**src/rtl/sad_pkg.sv**
```systemverilog
// Shared definitions for the SAD matcher: result encoding, ASCII bytes,
// sequencer state enum and the result-message byte selector.
package sad_pkg;

  localparam logic [1:0] RES_OFF       = 2'd0;
  localparam logic [1:0] RES_MATCH     = 2'd1;
  localparam logic [1:0] RES_NOT_MATCH = 2'd2;

  localparam logic [7:0] ASCII_M = 8'h4D;
  localparam logic [7:0] ASCII_N = 8'h4E;
  localparam logic [7:0] ASCII_0 = 8'h30;

  typedef enum logic [2:0] {
    ST_IDLE, ST_CONV_H, ST_CONV_T, ST_SEND, ST_DONE, ST_RELEASE
  } seq_state_e;

  // MATCH: 'M' h t o TERM; NOT_MATCH: 'N' TERM
  function automatic logic [7:0] msg_byte(input logic [1:0] code, input logic [2:0] idx,
                                          input logic [3:0] hund, input logic [3:0] tens,
                                          input logic [3:0] ones, input logic [7:0] term);
    logic [7:0] b;
    b = term;
    if (code == RES_MATCH) begin
      case (idx)
        3'd0:    b = ASCII_M;
        3'd1:    b = ASCII_0 + {4'd0, hund};
        3'd2:    b = ASCII_0 + {4'd0, tens};
        3'd3:    b = ASCII_0 + {4'd0, ones};
        default: b = term;
      endcase
    end else if (idx == 3'd0) begin
      b = ASCII_N;
    end
    return b;
  endfunction

endpackage

```
**src/rtl/bin_to_dec3.sv**
```systemverilog
// Sequential binary-to-3-digit decimal converter using repeated subtraction:
// one cycle per hundred, one per ten, plus one phase-exit cycle each.
module bin_to_dec3 #(
  parameter int ROW_W = 9
) (
  input  logic             clock,
  input  logic             reset,
  input  logic             start,
  input  logic [ROW_W-1:0] value,
  output logic             hund_done,
  output logic             done,
  output logic [3:0]       hund,
  output logic [3:0]       tens,
  output logic [3:0]       ones
);

  typedef enum logic [1:0] {PH_IDLE, PH_HUND, PH_TENS} conv_phase_e;

  localparam logic [ROW_W-1:0] C100 = ROW_W'(100);
  localparam logic [ROW_W-1:0] C10  = ROW_W'(10);

  conv_phase_e      phase_q, phase_d;
  logic [ROW_W-1:0] rem_q, rem_d;
  logic [3:0]       hund_q, hund_d, tens_q, tens_d, ones_q, ones_d;

  always_comb begin
    phase_d = phase_q;
    rem_d   = rem_q;
    hund_d  = hund_q;
    tens_d  = tens_q;
    ones_d  = ones_q;
    case (phase_q)
      PH_IDLE: if (start) begin
        rem_d   = value;
        hund_d  = 4'd0;
        tens_d  = 4'd0;
        ones_d  = 4'd0;
        phase_d = PH_HUND;
      end
      PH_HUND: if (rem_q >= C100) begin
        rem_d  = rem_q - C100;
        hund_d = hund_q + 4'd1;
      end else begin
        phase_d = PH_TENS;
      end
      PH_TENS: if (rem_q >= C10) begin
        rem_d  = rem_q - C10;
        tens_d = tens_q + 4'd1;
      end else begin
        ones_d  = rem_q[3:0];
        phase_d = PH_IDLE;
      end
      default: phase_d = PH_IDLE;
    endcase
  end

  always_ff @(posedge clock) begin
    if (reset) begin
      phase_q <= PH_IDLE;
      rem_q   <= '0;
      hund_q  <= 4'd0;
      tens_q  <= 4'd0;
      ones_q  <= 4'd0;
    end else begin
      phase_q <= phase_d;
      rem_q   <= rem_d;
      hund_q  <= hund_d;
      tens_q  <= tens_d;
      ones_q  <= ones_d;
    end
  end

  assign hund_done = (phase_q == PH_HUND) && (rem_q < C100);
  assign done      = (phase_q == PH_TENS) && (rem_q < C10);
  assign hund      = hund_q;
  assign tens      = tens_q;
  assign ones      = ones_q;

endmodule

```
**src/rtl/uart_result_sequencer.sv**
```systemverilog
// Formats the SAD match result as an ASCII message and streams it to the
// UART byte transmitter, then pulses send_complete back to the control unit.
module uart_result_sequencer
  import sad_pkg::*;
#(
  parameter int         ROW_W     = 9,
  parameter logic [7:0] TERM_CHAR = 8'h0A
) (
  input  logic             clock,
  input  logic             reset,
  input  logic [1:0]       result_code,
  input  logic [ROW_W-1:0] match_row,
  output logic [7:0]       tx_data,
  output logic             tx_valid,
  input  logic             tx_ready,
  output logic             send_complete,
  output logic             busy
);

  seq_state_e state_q, state_d;
  logic [1:0] code_q, code_d;
  logic [2:0] idx_q, idx_d, idx_nxt, last_idx;
  logic [7:0] tx_data_q, tx_data_d;
  logic       tx_valid_q, tx_valid_d;
  logic       send_complete_q, send_complete_d;
  logic       busy_q, busy_d;

  logic       conv_start, conv_hund_done, conv_done;
  logic [3:0] hund, tens, ones;

  assign conv_start = (state_q == ST_IDLE) && (result_code == RES_MATCH);

  bin_to_dec3 #(.ROW_W(ROW_W)) u_conv (
    .clock     (clock),
    .reset     (reset),
    .start     (conv_start),
    .value     (match_row),
    .hund_done (conv_hund_done),
    .done      (conv_done),
    .hund      (hund),
    .tens      (tens),
    .ones      (ones)
  );

  assign last_idx = (code_q == RES_MATCH) ? 3'd4 : 3'd1;
  assign idx_nxt  = idx_q + 3'd1;

  always_comb begin
    state_d         = state_q;
    code_d          = code_q;
    idx_d           = idx_q;
    tx_data_d       = tx_data_q;
    tx_valid_d      = tx_valid_q;
    send_complete_d = 1'b0;
    case (state_q)
      ST_IDLE: begin
        if (result_code == RES_MATCH) begin
          code_d  = RES_MATCH;
          state_d = ST_CONV_H;
        end else if (result_code == RES_NOT_MATCH) begin
          // No digits to compute: first byte is ready immediately
          code_d     = RES_NOT_MATCH;
          state_d    = ST_SEND;
          idx_d      = 3'd0;
          tx_valid_d = 1'b1;
          tx_data_d  = ASCII_N;
        end
      end
      ST_CONV_H: if (conv_hund_done) state_d = ST_CONV_T;
      ST_CONV_T: if (conv_done) begin
        state_d    = ST_SEND;
        idx_d      = 3'd0;
        tx_valid_d = 1'b1;
        tx_data_d  = ASCII_M;
      end
      ST_SEND: if (tx_valid_q && tx_ready) begin
        if (idx_q == last_idx) begin
          state_d         = ST_DONE;
          tx_valid_d      = 1'b0;
          send_complete_d = 1'b1;
        end else begin
          idx_d     = idx_nxt;
          tx_data_d = msg_byte(code_q, idx_nxt, hund, tens, ones, TERM_CHAR);
        end
      end
      ST_DONE: state_d = ST_RELEASE;
      // Control unit holds its code one cycle past the pulse; wait it out
      ST_RELEASE: if (result_code != RES_MATCH && result_code != RES_NOT_MATCH)
        state_d = ST_IDLE;
      default: state_d = ST_IDLE;
    endcase
    busy_d = (state_d != ST_IDLE);
  end

  always_ff @(posedge clock) begin
    if (reset) begin
      state_q         <= ST_IDLE;
      code_q          <= RES_OFF;
      idx_q           <= 3'd0;
      tx_data_q       <= 8'h00;
      tx_valid_q      <= 1'b0;
      send_complete_q <= 1'b0;
      busy_q          <= 1'b0;
    end else begin
      state_q         <= state_d;
      code_q          <= code_d;
      idx_q           <= idx_d;
      tx_data_q       <= tx_data_d;
      tx_valid_q      <= tx_valid_d;
      send_complete_q <= send_complete_d;
      busy_q          <= busy_d;
    end
  end

  assign tx_data       = tx_data_q;
  assign tx_valid      = tx_valid_q;
  assign send_complete = send_complete_q;
  assign busy          = busy_q;

endmodule

```
**config.mk**
```make
export PLATFORM = asap7
export DESIGN_NAME = uart_result_sequencer
export DESIGN_NICKNAME = d
export VERILOG_FILES = /design/src/rtl/sad_pkg.sv /design/src/rtl/bin_to_dec3.sv /design/src/rtl/uart_result_sequencer.sv
export SDC_FILE = /design/constraint.sdc
export NUM_CORES = 1
export LEC_CHECK = 0
export BUFFER_PORTS_ARGS = -buffer_cell BUFx4_ASAP7_75t_R
export CORE_MARGIN = 0.75
export CORE_UTILIZATION = 40
export CORNER = TC
export DETAILED_ROUTE_END_ITERATION = 12
export RECOVER_POWER = 25
export REMOVE_ABC_BUFFERS = 1
export SYNTH_ARGS = -nofsm -noshare
export SYNTH_HDL_FRONTEND = slang
export SYNTH_SLANG_ARGS = --single-unit
```
**constraint.sdc**
```tcl
# times in ps, capacitances in fF
create_clock -name clock -period 425 [get_ports clock]
set_input_delay 63.75 -clock clock [delete_from_list [all_inputs] [get_ports clock]]
set_output_delay 63.75 -clock clock [all_outputs]
set_load 1 [all_outputs]
```
==> results of run 1 <==
## stage by stage
step / util (%) / std cells / total power, uW / hold WS, ps
finish: 44.34 / 405 / 329.1 / 37.07
global route: 44.34 / 405 / 340.8 / 34.93
CTS: 44.34 / 405 / 331.0 / 36.25
detailed placement: 43.63 / 397 / 274.5 / 65.38
global placement: 43.63 / 397 / 273.8 / 63.38
floorplan: - / 300 / 247.9 / 58.46
## final timing paths
| path | start | slack [ps] | end | depth (start not counted) |
|---|---|---|---|---|
| hold reg to reg | tx_data[1] | 63 | tx_data[1] | 3 |
| hold / removal | reset | 37 | u_conv.rem_q[4] | 2 |
| setup reg to reg | u_conv.rem_q[3] | 75 | tx_data[0] | 6 |
| setup / recovery | u_conv.rem_q[3] | 75 | tx_data[0] | 6 |
## area by class of cell
| class | instances | area, um^2 |
|---|---|---|
| repair buffers | 25 | 2.522 |
| flip-flops and latches | 40 | 11.66 |
| well taps | 72 | 2.100 |
| fillers | 482 | 52.88 |
| multi-input cells | 225 | 23.62 |
| clock inverters | 1 | 0.07290 |
| tie cells | 1 | 0.04374 |
| clock buffers | 7 | 0.5978 |
| inverters | 34 | 1.502 |
## report_power, final
part | total (uW) | leakage (uW) | internal [uW] | switching [uW]
registers | 142 | 0.00888 | 130 | 12.3
clock network | 60.4 | 0.000691 | 21.5 | 38.9
logic | 127 | 0.0286 | 63.7 | 63.0
total | 329 | 0.0381 | 215 | 114
## cell usage in the layout (no fill, tap or decap), drive strengths merged
| cell | count |
|---|---|
| AO31 | 1 |
| AND4 | 4 |
| OR2 | 4 |
| OA211 | 10 |
| AO221 | 9 |
| XOR2 | 3 |
| OR5 | 2 |
| INV | 35 |
| NAND3 | 1 |
| OR4 | 3 |
| OA21 | 26 |
| OR3 | 13 |
| AO211 | 1 |
| AO32 | 6 |
| BUF | 32 |
| AOI21 | 10 |
| AND2 | 26 |
| AO21 | 23 |
| TIELO | 1 |
| OAI21 | 7 |
| NOR3 | 1 |
| DFFHQN | 40 |
| NOR2 | 19 |
| XNOR2 | 5 |
| OAI22 | 1 |
| AND3 | 24 |
| AND5 | 1 |
| NAND2 | 18 |
| AOI211 | 4 |
| OA22 | 3 |
## flip-flops by register name, indices dropped and copies added (netlist names)
register,cells
u_conv.hund,4
u_conv.tens,4
send_complete,1
u_conv.phase_q,2
idx_q,3
u_conv.ones,4
state_q,3
busy,1
u_conv.rem_q,9
code_q,2
tx_data,6
tx_valid,1
## metal layers
layer / vias up / GRT usage, %
M7: - / 0
M2: 1484 / 17.13
M3: 112 / 15.39
M5: 0 / 1.101
M4: 14 / 1.961
M6: 0 / 0
M1: 1139 / -
## cell families after synthesis
| group | Yosys count | synth area share [%] |
|---|---|---|
| AO/OA/AOI/OAI | 101 | 30.01 |
| other | 1 | 0.1133 |
| buffers and inverters | 53 | 8.532 |
| AND/OR/NAND/NOR | 116 | 27.82 |
| flip-flops | 40 | 30.20 |
| XOR/XNOR | 8 | 3.322 |
==> flow_metrics.tcl, run 1 <==
set metrics [dict create \
    power.density_nw_per_um2 7812 \
    max_cap_viol_count 0 \
    post_synthesis_sequential_area_ratio_pct 30.20 \
    crit_arrival_ps 404 \
    track_usage_pct 7.387 \
    post_drt_via_cell_ratio 6.788 \
    port-buffer-count 23 \
    insertedDiodeCount 0 \
    worstSetupPathType "flop to flop" \
    finalWirelength_um 733 \
    firstDrtPassIters 4 \
    critical_path.top_delay_family "compound AO/OA/AOI/OAI gates" \
    routabilityCongestion 0.5055 \
    worst_slack_ps 74.65 \
    core-area_um2 95.00 \
    clockRootBuffer "BUFx2" \
    leakage_uw 0.03813 \
    cts_hold_repair.buffers 0 \
    design.die.area_um2 128.3 \
    ant_nets 0 \
    cts.htree.levels 2 \
    tritoncts "done" \
    post-route-period-util_pct 82.44 \
    synthesis.area_um2 38.62 \
    total_negative_slack_ps 0 \
    yosysTopAreaCell "DFFHQNx1" \
    final_max_slew_viol_count 0 \
    cts_resized 0 \
    dpl_worst_slack_ps 77.16 \
    ys_ff_latch 40 \
    final_hold_viol_count 0 \
    grt_pass1_wl_um 1210 \
    global_route.overflow_total 0 \
    clk_pin_slew_worst_paths_ps 37 \
    grt_setup_unrepaired "no" \
    areaGrowthSynthToFinish_pct 9.061 \
    fmax_mhz 2854 \
    portion_of_synthesized_cell_area_occupied_by_the_leading_cell_type_pct 30.20 \
    avgSynthCellArea_um2 0.1211 \
    io_pins 25 \
    endpoint_kind "flop" \
    ys_async_sr_fraction_pct 0 \
    drc_errors 0 \
    total_non_filler_cell_area_in_the_finished_layout_um2 42.12 \
    postSynth.topFlopCell "DFFHQNx1" \
    worstPathRequired_ps 479 \
    die_w_um 11.33 \
    highest_metal_used "M5" \
    worst_pin_slew_ps 179.5 \
    peakVddDrop_mv 2.085 \
    slew_headroom_pct 43.92 \
    crit_fanout 13 \
    hold_path_class "primary input to flop" \
    m3_wl_um 366 \
    pin_count_of_the_biggest_net_entering_global_routing 27 \
    yosysWarningCount 1 \
    vias 2749 \
    cp.buffers_inverters 0 \
    clkSinkCount 40 \
    layout-drive-gt1-share_pct 35.14 \
    synth_top_cells_by_area "DFFHQNx1, OA21x2, AND2x2" \
    critical-path-slowest-cell "DFFHQNx1" \
    syn_inst 319 \
    post-dp-hpwl_um 545.8 \
    initial_utilization_pct 40.65 \
    drt-wirelength-per-cell_um 1.810 \
    finalWorstPathRequiredPeriod_ps 350.3 \
    timing.clock.skew_ps 6.054 \
    synth_common_cells "DFFHQNx1, INVx1, AND2x2, OA21x2, AND3x1" \
    insertion_delay_ps 56 \
    detailed_place.area_um2 41.45 \
    cp-start-kind "flop" \
    netlist-cell-type-count 36 \
    max_stage_delay_ps 78 \
    cts.path.max_buffers 2 \
    crit_chain "AO21x1 -> NAND3x2 -> OR5x1 -> AO21x2 -> OR4x2 -> OA211x2" \
    synthMostInstantiatedCell "DFFHQNx1" \
    cts_setup_buffers 0 \
    grt_pass1_vias 2571 \
    placementRows 36 \
    finalNetCount 346 \
    die-height_um 11.33 \
    timing.final.setup_violations 0 \
    initialDrtViolationCount 87 \
    tritoncts.num_buffers 5 \
    m4_wirelength_um 49 \
    m2Wirelength_um 310 \
    outcome "finished clean" \
]
Power figures use the tool's default switching activity.
==> run 2, diff against run 1 <==
ABC_AREA = 1   (was unset)
clock period = 320 ps   (was 425 ps; I/O delays follow)
==> flow_metrics.tcl, run 2 <==
set metrics [dict create \
    outcome "finished clean" \
    netlist-cell-type-count 33 \
    die-height_um 11.91 \
    routabilityCongestion 0.5371 \
    slew_headroom_pct 53.27 \
    final_hold_viol_count 0 \
    grt_pass1_vias 2875 \
    worst_slack_ps 22.18 \
    hold_path_class "primary input to flop" \
    worstPathRequired_ps 362 \
    post-dp-hpwl_um 588.7 \
    track_usage_pct 6.928 \
    share_clk_of_total_power_pct 20.6 \
    clockRootBuffer "BUFx2" \
    clk_pin_slew_worst_paths_ps 38 \
    cp-start-kind "flop" \
    worstSetupPathType "flop to flop" \
    tritoncts "done" \
    insertion_delay_ps 56 \
    crit_arrival_ps 339 \
    power.density_nw_per_um2 9989 \
    firstDrtPassIters 3 \
    grt_setup_unrepaired "no" \
    post_synthesis_sequential_area_ratio_pct 26.91 \
    cts_setup_buffers 0 \
    dpl_worst_slack_ps 26.80 \
    flip_flop_count_of_the_largest_register_after_layout 9 \
    ys_ff_latch 40 \
    cts.htree.levels 2 \
    mostFrequentLayoutCell "INVx1" \
    yosysWarningCount 1 \
    power.internal_uw 297.7 \
    max_cap_viol_count 0 \
    avgSynthCellArea_um2 0.1175 \
    power.combinational.fraction_pct 40.8 \
    initial_utilization_pct 40.75 \
    ys_async_sr_fraction_pct 0 \
    multiInputGateArea_um2 27.66 \
    global_route.overflow_total 0 \
    fmax_mhz 3358 \
    post_drt_via_cell_ratio 6.189 \
    synth_common_cells "INVx1, DFFHQNx1, NOR2x1, AOI21x1, NAND2x1" \
    fillCellCount 563 \
    top_register "u_conv.rem_q" \
    drc_errors 0 \
    most-common-layout-cells "INVx1, NOR2x1, DFFHQNx1" \
    finalNetCount 409 \
    areaGrowthSynthToFinish_pct 11.81 \
    grt_pass1_wl_um 1256 \
    cts_resized 0 \
    finalHoldWorstSlack_ps 17.10 \
    total_negative_slack_ps 0 \
    cts_hold_repair.buffers 0 \
    post-route-period-util_pct 93.07 \
    power_switching_share_pct 38.49 \
    final_max_slew_viol_count 0 \
    endpoint_kind "flop" \
    cts.path.max_buffers 2 \
    vias 2921 \
    die_w_um 11.91 \
    worstHoldPathCells 2 \
    yosysTopAreaCell "DFFHQNx1" \
    finalWirelength_um 751 \
    pin_count_of_the_biggest_net_entering_global_routing 27 \
    postSynth.topFlopCell "DFFHQNx1" \
    seq_power_share_pct 38.6 \
    worst_pin_slew_ps 149.5 \
    syn_inst 369 \
    port-buffer-count 23 \
    ant_nets 0 \
    core-area_um2 106.4 \
    placementRows 38 \
    timing.final.setup_violations 0 \
    finalWorstPathRequiredPeriod_ps 297.8 \
    design.die.area_um2 141.8 \
    total_switching_power_uw 186.3 \
    portion_of_synthesized_cell_area_occupied_by_the_leading_cell_type_pct 26.91 \
    insertedDiodeCount 0 \
    reg2regPathDepth 7 \
    synth_top_cells_by_area "DFFHQNx1, AOI21x1, OAI21x1" \
    timing.clock.skew_ps 5.857 \
    leakage_uw 0.04159 \
    sequential_cell_area_um2 11.66 \
    synthMostInstantiatedCell "INVx1" \
    peakVddDrop_mv 3.214 \
    io_pins 25 \
    tritoncts.num_buffers 5 \
    drt-wirelength-per-cell_um 1.591 \
    synthesis.area_um2 43.35 \
    crit_fanout 10 \
    layout-drive-gt1-share_pct 23.74 \
    clkSinkCount 40 \
    initialDrtViolationCount 48 \
]
-- run 2: changes by cell type after synthesis, sizes merged, moves of 11 or more --
cell / change
AND3: -15
NOR2: +25
INV: +22
AOI21: +27
OAI21: +28
NAND3: +14
OR3: -11
NAND2: +20
AND2: -11
-- run 2: final cells by class --
cell class                      instances  area share (%)
Timing Repair Buffer                   35           7.010
Multi-Input combinational cell        256           57.07
Inverter                               56           5.355
Tap cell                               76           4.573
Clock buffer                            8           1.835
Tie cell                                1         0.09025
Sequential cell                        40           24.07
-- run 2: kinds of logic (layout without fill, tap and decap cells) --
group	Yosys count	count (layout)	share of synthesized area [%]
and+or+nand+nor	135	135	32.22
xor gates and xnor gates	4	4	1.480
other	1	1	0.1009
DFF	40	40	26.91
buffers and inverters	72	99	9.149
AOI/OAI and AO/OA	117	117	30.14
-- run 2: worst max-delay path: stages (launching register included) --
cell and delay (ps):
DFFHQNx1 74, AOI21x1 39, NOR3x2 31, NAND2x2 22, NOR2x2 19, AOI21x1 57, OAI21x1 24, AOI21x1 16
-- run 2: per-layer routing --
metal | track usage (%) | wire length [um] | part of all wire [%] | vias to the layer above
M5 | 1.259 | 12 | 1.6 | 0
M6 | 0 | 0 | 0 | 0
M4 | 1.563 | 30 | 4.0 | 17
M7 | 0 | 0 | 0 | -
M3 | 14.80 | 382 | 51 | 84
M2 | 15.76 | 326 | 43 | 1569
M1 | - | - | - | 1251
-- run 2: final timing paths --
kind	end	startpoint	slack (ps)
setup / recovery	idx_q[0]	u_conv.rem_q[2]	22
hold / removal	u_conv.rem_q[0]	match_row[0]	17
setup reg to reg	idx_q[0]	u_conv.rem_q[2]	22
hold reg to reg	tx_data[1]	tx_data[1]	62
-- run 2: power by group through the flow --
stage | combinational [uW] | sequential, uW | clock, uW
global route | 209 | 188 | 105
finish | 198 | 187 | 99.8
CTS | 200 | 187 | 101
detailed placement | 199 | 194 | 0
floorplan | 157 | 194 | 0
global placement | 199 | 194 | 0
-- run 2: per-stage QoR --
step	utilization, %	std cells	area, um^2	power (uW)
6_report	45.56	472	48.46	484.1
3_3_place_gp	44.74	464	47.59	392.6
4_1_cts	45.57	472	48.48	487.5
2_1_floorplan	-	353	41.98	351.1
5_1_grt	45.56	472	48.46	502.2
3_5_place_dp	44.74	464	47.59	393.1
==> run 3, diff against run 2 <==
CELL_PAD_IN_SITES_DETAIL_PLACEMENT = 1   (was unset)
CELL_PAD_IN_SITES_GLOBAL_PLACEMENT = 1   (was unset)
PLACE_DENSITY_LB_ADDON = 0.1   (was unset)
==> flow_metrics.tcl, run 3 (synthesis results as in run 2) <==
set metrics [dict create \
    outcome "finished clean" \
    flip_flop_count_of_the_largest_register_after_layout 9 \
    finalHoldWorstSlack_ps 11.01 \
    clockRootBuffer "BUFx2" \
    firstDrtPassIters 3 \
    initial_utilization_pct 40.75 \
    timing.final.setup_violations 0 \
    endpoint_kind "flop" \
    worstSetupPathType "flop to flop" \
    areaGrowthSynthToFinish_pct 11.40 \
    clk_pin_slew_worst_paths_ps 46 \
    finalNetCount 409 \
    reg2regPathDepth 6 \
    post-route-period-util_pct 92.87 \
    crit_chain "AND3x1 -> AND4x1 -> NOR2x1 -> INVx1 -> OA21x2 -> NOR2x1" \
    clkSinkCount 40 \
    critical-path-slowest-cell "DFFHQNx1" \
    port-buffer-count 23 \
    leakage_uw 0.04124 \
    finalWorstPathRequiredPeriod_ps 297.2 \
    post-dp-hpwl_um 659 \
    final_hold_viol_count 0 \
    drt-wirelength-per-cell_um 1.769 \
    r2r_end "u_conv.ones[2]" \
    grt_pass1_wl_um 1386 \
    timing.hold.worst_endpoint "u_conv.rem_q[0]" \
    timing.critical_path.mode_cell "NOR2x1" \
    initialDrtViolationCount 80 \
    insertion_delay_ps 59 \
    insertedDiodeCount 0 \
    core-area_um2 106.4 \
    drc_errors 0 \
    reg2reg_setup_slack_ps 23 \
    grt_setup_unrepaired "no" \
    power.density_nw_per_um2 9702 \
    max_cap_viol_count 0 \
    top_register "u_conv.rem_q" \
    grt_pass1_vias 2889 \
    mostFrequentLayoutCell "INVx1" \
    cts_setup_buffers 0 \
    die-height_um 11.91 \
    regToRegStartpoint "state_q[1]" \
    io_pins 25 \
    track_usage_pct 7.815 \
    timing.hold.worst.start "match_row[0]" \
    timing.clock.skew_ps 6.927 \
    worstPathRequired_ps 382 \
    pin_count_of_the_biggest_net_entering_global_routing 27 \
    placementRows 38 \
    ant_nets 0 \
    routabilityCongestion 0.5284 \
    slew_headroom_pct 51.80 \
    design.die.area_um2 141.8 \
    final_max_slew_viol_count 0 \
    max_stage_delay_ps 75 \
    global_route.overflow_total 0 \
    die_w_um 11.91 \
    cp-start-kind "flop" \
    most-common-layout-cells "INVx1, DFFHQNx1, NOR2x1" \
    cts.htree.levels 2 \
    cts.path.max_buffers 2 \
    vias 2952 \
    worst_pin_slew_ps 154.2 \
    fmax_mhz 3365 \
    layout-drive-gt1-share_pct 23.99 \
    peakVddDrop_mv 2.538 \
    hold_path_class "primary input to flop" \
    total_negative_slack_ps 0 \
    tritoncts.num_buffers 5 \
    worstHoldPathCells 2 \
    tritoncts "done" \
    post_drt_via_cell_ratio 6.254 \
    finalWirelength_um 835 \
    crit_arrival_ps 360 \
    crit_fanout 6 \
]
run 3: cell types whose count changed in the layout (fill, tap and decap cells not counted), sizes merged:
cell	delta
BUF	-2
INV	+2
run 3: what timing repair did:
item	4_1_cts	5_1_grt
hold buffers	0	0
setup endpoints to repair	0	1
gates resized for setup	0	1
run 3: worst max-delay path by stage:
| stage | start | endpoint | cells after the start |
|---|---|---|---|
| detailed placement | u_conv.rem_q[2] | u_conv.rem_q[1] | 8 |
| global route | state_q[1] | u_conv.ones[2] | 6 |
| finish | state_q[1] | u_conv.ones[2] | 6 |
| CTS | u_conv.rem_q[2] | u_conv.rem_q[1] | 8 |
| floorplan | u_conv.phase_q[0] | u_conv.rem_q[2] | 7 |
| global placement | u_conv.rem_q[3] | u_conv.rem_q[1] | 8 |
run 3: final cells by class:
type                    count  area [um^2]
multi-input cells         256        27.72
tie cells                   1      0.04374
flip-flops and latches     40        11.66
fillers                   744        58.09
well taps                  76        2.216
clock buffers               6       0.4811
inverters                  56        2.595
clock inverters             2       0.1750
repair buffers             35        3.397
run 3: stage by stage:
stage	instance area, um^2	total power, uW	setup slack [ps]	utilization, %	instances
3_3_place_gp	47.59	395.1	26.09	44.74	464
4_1_cts	48.25	472.0	15.52	45.35	472
3_5_place_dp	47.59	395.4	21.48	44.74	464
2_1_floorplan	41.98	351.1	10.50	-	353
6_report	48.29	468.5	22.82	45.39	472
5_1_grt	48.29	486.1	9.210	45.39	472
run 3: per-layer routing:
layer  vias up  global-route usage [%]  wire length [um]  part of all wire [%]
M1        1251                       -                 -                     -
M2        1611                   18.26               369                    44
M3          70                   15.87               420                    50
M4          20                   1.795                29                   3.5
M5           0                   1.979                16                   1.9
M6           0                       0                 0                     0
M7           -                       0                 0                     0
run 3: critical path: cells and delay by family (launching register included):
| kind | cells | cell delay, ps |
|---|---|---|
| and+or+nand+nor | 4 | 167 |
| buffers and inverters | 1 | 30 |
| AOI/OAI and AO/OA | 1 | 28 |
| DFF | 1 | 75 |
run 3: report_power, final:
part / leakage, uW / internal [uW] / total (uW) / switching, uW
Combinational: 0.0317 / 77.6 / 200 / 122
Sequential: 0.00890 / 173 / 187 / 13.9
Clock: 0.000682 / 25.0 / 82.2 / 57.2
Total: 0.0412 / 275 / 469 / 193
